==> config.mk <==
export PLATFORM = asap7
export DESIGN_NAME = ahblite_bus_arbiter
export DESIGN_NICKNAME = d
export VERILOG_FILES = /design/src/rtl/ahblite_bus_arbiter.sv
export SDC_FILE = /design/constraint.sdc
export NUM_CORES = 1
export LEC_CHECK = 0
export BUFFER_PORTS_ARGS = -buffer_cell BUFx2_ASAP7_75t_R
export CORE_AREA = 1 1 10.7 10.9
export CORNER = TC
export DETAILED_ROUTE_END_ITERATION = 10
export DIE_AREA = 0 0 11.7 11.9
export PLACE_DENSITY = 0.77
export SYNTH_ARGS = -nofsm -noshare
export SYNTH_HDL_FRONTEND = slang
export SYNTH_SLANG_ARGS = --single-unit
==> constraint.sdc <==
# times in ps, capacitances in fF
create_clock -name HCLK -period 165 [get_ports HCLK]
set_input_delay 16.5 -clock HCLK [delete_from_list [all_inputs] [get_ports HCLK]]
set_output_delay 16.5 -clock HCLK [all_outputs]
set_load 2 [all_outputs]
==> src/rtl/ahblite_bus_arbiter.sv <==
// Two-master AHB-Lite arbiter: address phase muxed from the registered owner, ownership moves one
// cycle after an IDLE/HREADY=1 switch point; non-owners are stalled via HREADY=0, nothing is buffered.
module ahblite_bus_arbiter #(
  parameter int ARB_MODE      = 0,
  parameter int DEFAULT_OWNER = 0
) (
  input  logic        HCLK,
  input  logic        HRESET,

  input  logic [31:0] M0_HADDR,
  input  logic [1:0]  M0_HTRANS,
  input  logic        M0_HWRITE,
  input  logic [2:0]  M0_HSIZE,
  input  logic [2:0]  M0_HBURST,
  input  logic [3:0]  M0_HPROT,
  input  logic [31:0] M0_HWDATA,
  output logic [31:0] M0_HRDATA,
  output logic        M0_HREADY,
  output logic        M0_HRESP,

  input  logic [31:0] M1_HADDR,
  input  logic [1:0]  M1_HTRANS,
  input  logic        M1_HWRITE,
  input  logic [2:0]  M1_HSIZE,
  input  logic [2:0]  M1_HBURST,
  input  logic [3:0]  M1_HPROT,
  input  logic [31:0] M1_HWDATA,
  output logic [31:0] M1_HRDATA,
  output logic        M1_HREADY,
  output logic        M1_HRESP,

  output logic [31:0] HADDR,
  output logic [1:0]  HTRANS,
  output logic        HWRITE,
  output logic [2:0]  HSIZE,
  output logic [2:0]  HBURST,
  output logic [3:0]  HPROT,
  output logic [31:0] HWDATA,
  input  logic [31:0] HRDATA,
  input  logic        HREADY,
  input  logic        HRESP,

  output logic [1:0]  GRANT,
  output logic        DP_OWNER,
  output logic        DP_VALID
);

  localparam logic       DEF_OWNER = (DEFAULT_OWNER != 0);
  localparam logic [1:0] TR_IDLE   = 2'b00;

  logic aowner_q, aowner_d;
  logic downer_q, downer_d;
  logic dvalid_q, dvalid_d;
  logic last_q,   last_d;

  logic req0, req1;
  logic arb_vld, arb_sel;
  logic switch_pt;

  assign req0 = M0_HTRANS[1];
  assign req1 = M1_HTRANS[1];

  // State register
  always_ff @(posedge HCLK) begin
    if (HRESET) begin
      aowner_q <= DEF_OWNER;
      downer_q <= DEF_OWNER;
      dvalid_q <= 1'b0;
      last_q   <= DEF_OWNER;
    end else begin
      aowner_q <= aowner_d;
      downer_q <= downer_d;
      dvalid_q <= dvalid_d;
      last_q   <= last_d;
    end
  end

  // Candidate winner; the both-requesting branch only matters if the owner is IDLE while requesting,
  // which the request encoding rules out, but keeps the policy explicit.
  always_comb begin
    arb_vld = 1'b0;
    arb_sel = aowner_q;
    if (req0 && req1) begin
      arb_vld = 1'b1;
      arb_sel = (ARB_MODE == 0) ? 1'b0 : ~last_q;
    end else if (req0) begin
      arb_vld = 1'b1;
      arb_sel = 1'b0;
    end else if (req1) begin
      arb_vld = 1'b1;
      arb_sel = 1'b1;
    end
  end

  assign switch_pt = HREADY && (HTRANS == TR_IDLE) && arb_vld && (arb_sel != aowner_q);

  // Next-state
  always_comb begin
    aowner_d = aowner_q;
    downer_d = downer_q;
    dvalid_d = dvalid_q;
    last_d   = last_q;
    if (HREADY) begin
      downer_d = aowner_q;
      dvalid_d = HTRANS[1];
      if (switch_pt) begin
        aowner_d = arb_sel;
        last_d   = aowner_q;
      end
    end
  end

  // Outputs: address/control from the address owner, write data and responses follow the data owner
  always_comb begin
    GRANT     = {aowner_q, ~aowner_q};
    HADDR     = aowner_q ? M1_HADDR  : M0_HADDR;
    HTRANS    = aowner_q ? M1_HTRANS : M0_HTRANS;
    HWRITE    = aowner_q ? M1_HWRITE : M0_HWRITE;
    HSIZE     = aowner_q ? M1_HSIZE  : M0_HSIZE;
    HBURST    = aowner_q ? M1_HBURST : M0_HBURST;
    HPROT     = aowner_q ? M1_HPROT  : M0_HPROT;
    HWDATA    = downer_q ? M1_HWDATA : M0_HWDATA;
    M0_HRDATA = HRDATA;
    M1_HRDATA = HRDATA;
    M0_HREADY = HREADY & (~aowner_q | (~downer_q & dvalid_q));
    M1_HREADY = HREADY & ( aowner_q | ( downer_q & dvalid_q));
    M0_HRESP  = HRESP & dvalid_q & ~downer_q;
    M1_HRESP  = HRESP & dvalid_q &  downer_q;
    DP_OWNER  = downer_q;
    DP_VALID  = dvalid_q;
  end

  a_wait_holds_grant: assert property (@(posedge HCLK) disable iff (HRESET)
    !HREADY |=> $stable(GRANT));

  a_burst_not_split: assert property (@(posedge HCLK) disable iff (HRESET)
    (HREADY && HTRANS[0]) |=> $stable(GRANT));

endmodule
== Word level (Yosys, flattened, before mapping) ==
Cells that the tools add are included.

* Output and inout port bits: 149
* Flip-flop bits (word level): 3
* Logic and storage cells: 34

* Mux-type cells: 13
* Reduce and logical (&&, ||, !) cells: 6
* Eq/ne operators: 1
* Bitwise gates (word level): 11

{| class="wikitable"
|+ Operators with widths
! cell !! number
|-
| $mux 32 || 2
|-
| $and 1x1->1 || 7
|-
| $mux 1 || 7
|-
| $mux 3 || 2
|-
| $logic_and 1x1->1 || 4
|-
| $mux 4 || 1
|-
| $logic_not 2->1 || 1
|-
| $mux 2 || 1
|-
| $not 1->1 || 2
|-
| $or 1x1->1 || 2
|-
| $reduce_and 2->1 || 1
|-
| $ne 1x1->1 || 1
|}

== Depth between registers and ports, before layout ==
Gate-level depths: netlist of run 1.

* Depth after elaboration: 6
* Mapped depth: 4
* Depth with buffers taken out: 3

== Worst setup path after synthesis of run 1 ==
Ideal clock, no wire load.

* Path kind: flip-flop to output port
* Start: reg aowner_q
* End: out HBURST[0]
* Arrival time: 171.4 ps
* Required time: 148.5 ps
* Stages on the path, launching flop included: 5
* Path buffers: 2
* Path slack: -22.9 ps
* Path through: DFFHQNx1 > BUFx6f > BUFx6f > AND2x2 > AO21x1

* Cells in the longest elaborated chain, start to end: 1

{| class="wikitable"
|+ Ends and longest elaborated chain
! element !! line !! RTL
|-
| start, declared || 51 || <nowiki>logic aowner_q, aowner_d;</nowiki>
|-
| start signal, assigned || 71 || <nowiki>aowner_q <= aowner_d;</nowiki>
|-
| $mux 3 || 120 || <nowiki>HBURST = aowner_q ? M1_HBURST : M0_HBURST;</nowiki>
|-
| end, declared || 36 || <nowiki>output logic [2:0] HBURST,</nowiki>
|}

Every way passes these cells.

== Worst setup path in the final report of run 1 ==
* Start: reg aowner_q
* End: out HADDR[5]

* Cells in the longest elaborated chain, start to end: 1

{| class="wikitable"
|+ Ends and longest elaborated chain
! element !! line !! RTL
|-
| $mux 32 || 116 || <nowiki>HADDR = aowner_q ? M1_HADDR : M0_HADDR;</nowiki>
|-
| end, declared || 32 || <nowiki>output logic [31:0] HADDR,</nowiki>
|}

Every way passes these cells.

==> metrics.cfg, run 1 <==
[run_status]
status = finished, violations left
violations = setup timing

[layout]
layout_commonest_cell = BUFx2
nFillCells = 496
multi_input_area_um2 = 16.88
drive_above_1_share = 0.7955
final_nets = 636
syn2layout_area_growth_pct = 90.85
antenna_cells = 0
fin_util = 0.4531
ff_latch_area_um2 = 0.9040
layout_common_cells = BUFx2 (207), AO21x1 (78), AND2x2 (43)
finalInstanceArea_um2 = 42.57

[critical_path]
crit_chain = BUFx12f > AND2x2 > AO21x1 > BUFx2
r2r_cells = 4
cp-start-kind = register
crit_arrival_ps = 218
worst_path_max_delay_cell = DFFHQNx2
r2r_slack_ps = -27
cp-end-kind = output port
cpLargestDelayFamily = flip-flops
required_ps = 149
r2r_start = aowner_q
critical_path_class = register to output port
crit_fanout = 31
cp_slowest_stage_delay_ps = 74
r2r-end = DP_VALID
cp_num_buf_inv = 2

[placed_design]
place_area_um2 = 39.41
gp_routability_congestion = 0.5725
detailed_place_hpwl_um = 859.6
numPortBuffers = 242

[detailed_routing]
vias_per_cell = 5.704
first_pass_iters = 3
wl_per_cell_um = 1.880
initialDrtViolationCount = 32
drt_drc_violations_left = 0
ant_nets = 0
postRouteWirelength_um = 972
vias = 2949

[power]
power_frac_seq = 0.070
ir_drop_mv = 2.660
leakagePower_nw = 43.45
p_int_w = 0.0002330
p_per_area_nw_per_um2 = 8134
power_switching_share = 0.3270
switchingPower_w = 0.0001132
p_comb_frac = 0.829
power_frac_clock = 0.101

[sta]
fin_crit_ps = 234.6
grt_setup_unrepaired = yes
setup_viol = 86
setup_slack_ps = -69.62
slew_viol_final = 0
slew_headroom = 0.8680
fin_crit_sh = 1.422
whs_ps = 7.064
clock.fmax_mhz = 4262
finClkSkew_ps = 0.9915
worst_pin_slew_ps = 42.23
final_hold_viol_count = 0

[cts]
cts_made_buffers = 3
cts_sinks = 3
cts_tree = built
insertion_delay_ps = 34
cts_root_buf = BUFx2
htree_levels = 1
postCtsHoldBufs = 0
clkTransAtPathRegs_ps = 9
cts_buffer_depth = 2

[floorplan]
dieArea_um2 = 139.2
ios = 339
initial_core_util = 0.2374
core.rowCount = 36
die_h_um = 11.90
core_um2 = 93.95
die_w_um = 11.70

[global_routing]
grt.total_usage = 0.07860
grt_max_degree = 32
grt_pass1_wl_um = 1410
grt-ovfl-total = 0
grt_pass1_vias = 3087

[hold_path]
min_to = aowner_q
worst_hold_startpoint = M0_HTRANS[0]
hold_depth = 3
hp-class = primary input to register

[synth]
ys_ff_latch = 3
synth-compound-area-share = 0.3307
postSynthAreaPerCell_um2 = 0.08646
synth-adder-area-share = 0
ys_seq_area_frac = 0.03922
synth_comb_area_leader = simple AND/OR/NAND/NOR gates
syn_area_um2 = 22.31
synth_cell_types = 19
syn-num-nets = 448
synthXorXnorAreaFrac = 0
ys.warnings.count = 1
synth-simple-area-share = 0.3346
syn_inst = 258

[job]
drv_cap = 0

-- synth_stat cells (all sizes together) --
cell | number | area [um2]
OA21 | 1 | 0.1021
OR4 | 1 | 0.1021
OA211 | 2 | 0.2333
BUF | 81 | 6.284
OAI21 | 1 | 0.1166
AO21 | 79 | 6.925
DFFHQN | 3 | 0.8748
INV | 6 | 0.3062
AND2 | 78 | 6.823
AND4 | 1 | 0.1021
AND3 | 2 | 0.1750
NOR2 | 1 | 0.08748
NAND2 | 2 | 0.1750
-- logic make-up after synthesis --
| kind of cell | after synthesis |
|---|---|
| buf+inv | 87 |
| simple gates | 85 |
| flops | 3 |
| compound gates | 83 |
-- worst min-delay path: stages --
cell,delay [ps]
BUFx2,15
OAI21x1,8
AND4x1,14
-- registers in the layout, summed over array words and instances (netlist names) --
name,cells
DP_VALID,1
DP_OWNER,1
aowner_q,1
-- power by group through the flow --
stage / clock network (W) / registers (W) / logic [W]
6_report: 0.0000351 / 0.0000242 / 0.000287
5_1_grt: 0.0000371 / 0.0000242 / 0.000298
4_1_cts: 0.0000355 / 0.0000242 / 0.000284
3_5_place_dp: 0 / 0.0000254 / 0.000262
3_3_place_gp: 0 / 0.0000254 / 0.000259
2_1_floorplan: 0 / 0.0000256 / 0.000180
-- layer usage --
| layer | wire [um] | vias up | global-route usage |
|---|---|---|---|
| M4 | 206 | 141 | 0.07259 |
| M2 | 290 | 1338 | 0.1363 |
| M6 | 4 | 0 | 0.004110 |
| M1 | - | 1151 | - |
| M5 | 96 | 27 | 0.03199 |
| M7 | 0 | - | 0 |
| M3 | 373 | 292 | 0.1461 |
-- timing repair --
action,in CTS,in global routing
setup buffers,3,2
pin swaps,3,1
cloned,4,2
gates resized for setup,61,7
setup endpoints to repair,86,88
-- worst max-delay path by stage --
stage,startpoint,end,slack (ps),depth (start not counted)
floorplan,aowner_q,HADDR[25],-20,4
global placement,DP_OWNER,HWDATA[23],-37,4
detailed placement,DP_OWNER,HWDATA[23],-38,4
CTS,aowner_q,HADDR[5],-67,4
global route,aowner_q,HADDR[5],-74,4
finish,aowner_q,HADDR[5],-70,4
-- stage by stage --
| stage | setup TNS (ps) | power (W) | std cells | setup slack (ps) |
|---|---|---|---|---|
| finish | -5101 | 0.0003463 | 517 | -69.62 |
| CTS | -5058 | 0.0003438 | 513 | -67.08 |
| floorplan | -786.9 | 0.0002059 | 258 | -20.05 |
| detailed placement | -2292 | 0.0002872 | 503 | -37.77 |
| global route | -5685 | 0.0003598 | 517 | -74.37 |
| global placement | -2240 | 0.0002842 | 503 | -36.50 |
-- final cells by class --
cell class / instances / share of cell area
inverters: 6 / 0.008904
clock buffers: 4 / 0.006849
flip-flops and latches: 3 / 0.02123
repair buffers: 264 / 0.5171
well taps: 72 / 0.04932
multi-input cells: 168 / 0.3966
(Power assumes the default switching activity.)
==> run 2: changes to the inputs <==
SKIP_CTS_REPAIR_TIMING = 1   (was default)
==> run 2 against run 1 <==
Critical path depth unchanged. Power fell by 4.4%. Sequential cell count is the same. The run still ends with setup timing unresolved. Utilization shrank 1.7 points. Sequential power increased by 3%.
==> metrics.cfg, run 2 (synthesis gave the netlist of run 1 again) <==
[sta]
setup_viol = 86  ; unchanged
setup_slack_ps = -68.39  ; +1.231 ps
slew_viol_final = 0  ; unchanged
finalSetupTns_ps = -5180  ; -78.45 ps
fin_crit_sh = 1.414  ; -0.007464
slew_headroom = 0.8422  ; -0.02579
fin_crit_ps = 233.4  ; -1.231 ps
clock.fmax_mhz = 4285  ; +0.53%
grt_setup_unrepaired = yes
worst_pin_slew_ps = 50.48  ; +8.254 ps
final_hold_viol_count = 0  ; unchanged
whs_ps = 7.227  ; +0.1622 ps
finClkSkew_ps = 0.9919  ; +0.0003810 ps

[detailed_routing]
vias = 2921  ; -0.95%
drt_drc_violations_left = 0  ; unchanged
initialDrtViolationCount = 32  ; unchanged
vias_per_cell = 5.705  ; about the same
postRouteWirelength_um = 945  ; -2.8%
ant_nets = 0  ; unchanged
wl_per_cell_um = 1.846  ; -1.8%
first_pass_iters = 4  ; +1

[layout]
antenna_cells = 0  ; unchanged
drive_above_1_share = 0.7932  ; -0.002324
syn2layout_area_growth_pct = 83.66
final_nets = 631  ; -0.79%
layout_common_cells = BUFx2 (226), AO21x1 (78), AND2x2 (43)
layout_commonest_cell = BUFx2
finalInstanceArea_um2 = 40.97  ; -3.8%

[cts]
htree_levels = 1  ; unchanged
insertion_delay_ps = 34  ; about the same
clkTransAtPathRegs_ps = 9  ; about the same
cts_buffer_depth = 2  ; unchanged
cts_sinks = 3  ; unchanged
cts_made_buffers = 3  ; unchanged
cts_tree = built
cts_root_buf = BUFx2

[critical_path]
required_ps = 149  ; about the same
r2r_cells = 4  ; unchanged
endpoint = HADDR[5]
crit_arrival_ps = 217  ; about the same
critical_path_class = register to output port
cp-end-kind = output port
r2r_start = aowner_q
cp-start-kind = register
crit_start = aowner_q
r2r-end = DP_VALID
crit_fanout = 31  ; unchanged
r2r_slack_ps = -27  ; about the same

[global_routing]
grt_pass1_vias = 3051  ; -1.2%
grt_max_degree = 32  ; unchanged
grt.total_usage = 0.07564  ; -0.002962
grt-ovfl-total = 0  ; unchanged
grt_pass1_wl_um = 1357  ; -3.8%

[placed_design]
numPortBuffers = 242  ; unchanged
gp_routability_congestion = 0.5725  ; unchanged
detailed_place_hpwl_um = 859.6  ; unchanged
place_area_um2 = 39.41  ; unchanged
post-place-ws_ps = -37.77  ; unchanged

[floorplan]
die_w_um = 11.70  ; unchanged
initial_core_util = 0.2374  ; unchanged
dieArea_um2 = 139.2  ; unchanged
core.rowCount = 36  ; unchanged
ios = 339  ; unchanged
core_um2 = 93.95  ; unchanged
die_h_um = 11.90  ; unchanged

[power]
power.total_w = 0.0003310  ; -4.4%
p_per_area_nw_per_um2 = 8079  ; -0.67%
ir_drop_mv = 2.427  ; -8.8%
leakagePower_nw = 39.78  ; -8.5%

[job]
drv_cap = 0  ; unchanged

[hold_path]
hp-class = primary input to register

[run_status]
violations = setup timing
status = finished, violations left

[run 2: cell types whose count changed in the layout (fill, tap and decap cells not counted), sizes merged]
cell  previous run  this run
BUF            268       263
[run 2: area by class of cell]
type / instances / area [um2]
sequential: 3 / 0.9040
tap: 72 / 2.100
fill: 494 / 52.98
multi-input combinational: 168 / 16.88
timing repair buffer: 259 / 20.48
clock buffer: 4 / 0.2916
inverter: 6 / 0.3062
[run 2: through the flow]
step / util / cells
after floorplan: - / 258
after global placement: 0.4195 / 503
after detailed placement: 0.4195 / 503
after CTS: 0.4226 / 507
after global routing: 0.4361 / 512
final: 0.4361 / 512
[run 2: routing by layer]
layer | vias to the layer above | share of wire | GRT usage | routed length (um)
M1 | 1141 | - | - | -
M2 | 1315 | 0.30 | 0.1316 | 282
M3 | 297 | 0.37 | 0.1392 | 350
M4 | 141 | 0.22 | 0.07085 | 207
M5 | 27 | 0.10 | 0.03108 | 99
M6 | 0 | 0.0042 | 0.004110 | 4
M7 | - | 0 | 0 | 0
[run 2: worst min path at each step]
stage	from	to	slack, ps	cells after the start
after floorplan	M0_HTRANS[0]	aowner_q	23	2
after global placement	HRDATA[28]	M0_HRDATA[28]	33	0
after detailed placement	HRDATA[28]	M0_HRDATA[28]	33	0
after CTS	M0_HTRANS[0]	aowner_q	7	3
after global routing	M0_HTRANS[0]	aowner_q	9	3
final	M0_HTRANS[0]	aowner_q	7	3
[run 2: report_power, final]
group          internal [W]  switching [W]  total (W)
Combinational      0.000174      0.0000973   0.000271
Clock             0.0000241      0.0000110  0.0000351
Sequential        0.0000232     0.00000176  0.0000249
Total              0.000221       0.000110   0.000331
[run 2: worst max-delay path, stage by stage, from the launching register on]
cell	delay (ps)
DFFHQNx2	74
BUFx12f	31
AND2x2	26
AO21x1	23
BUFx2	23
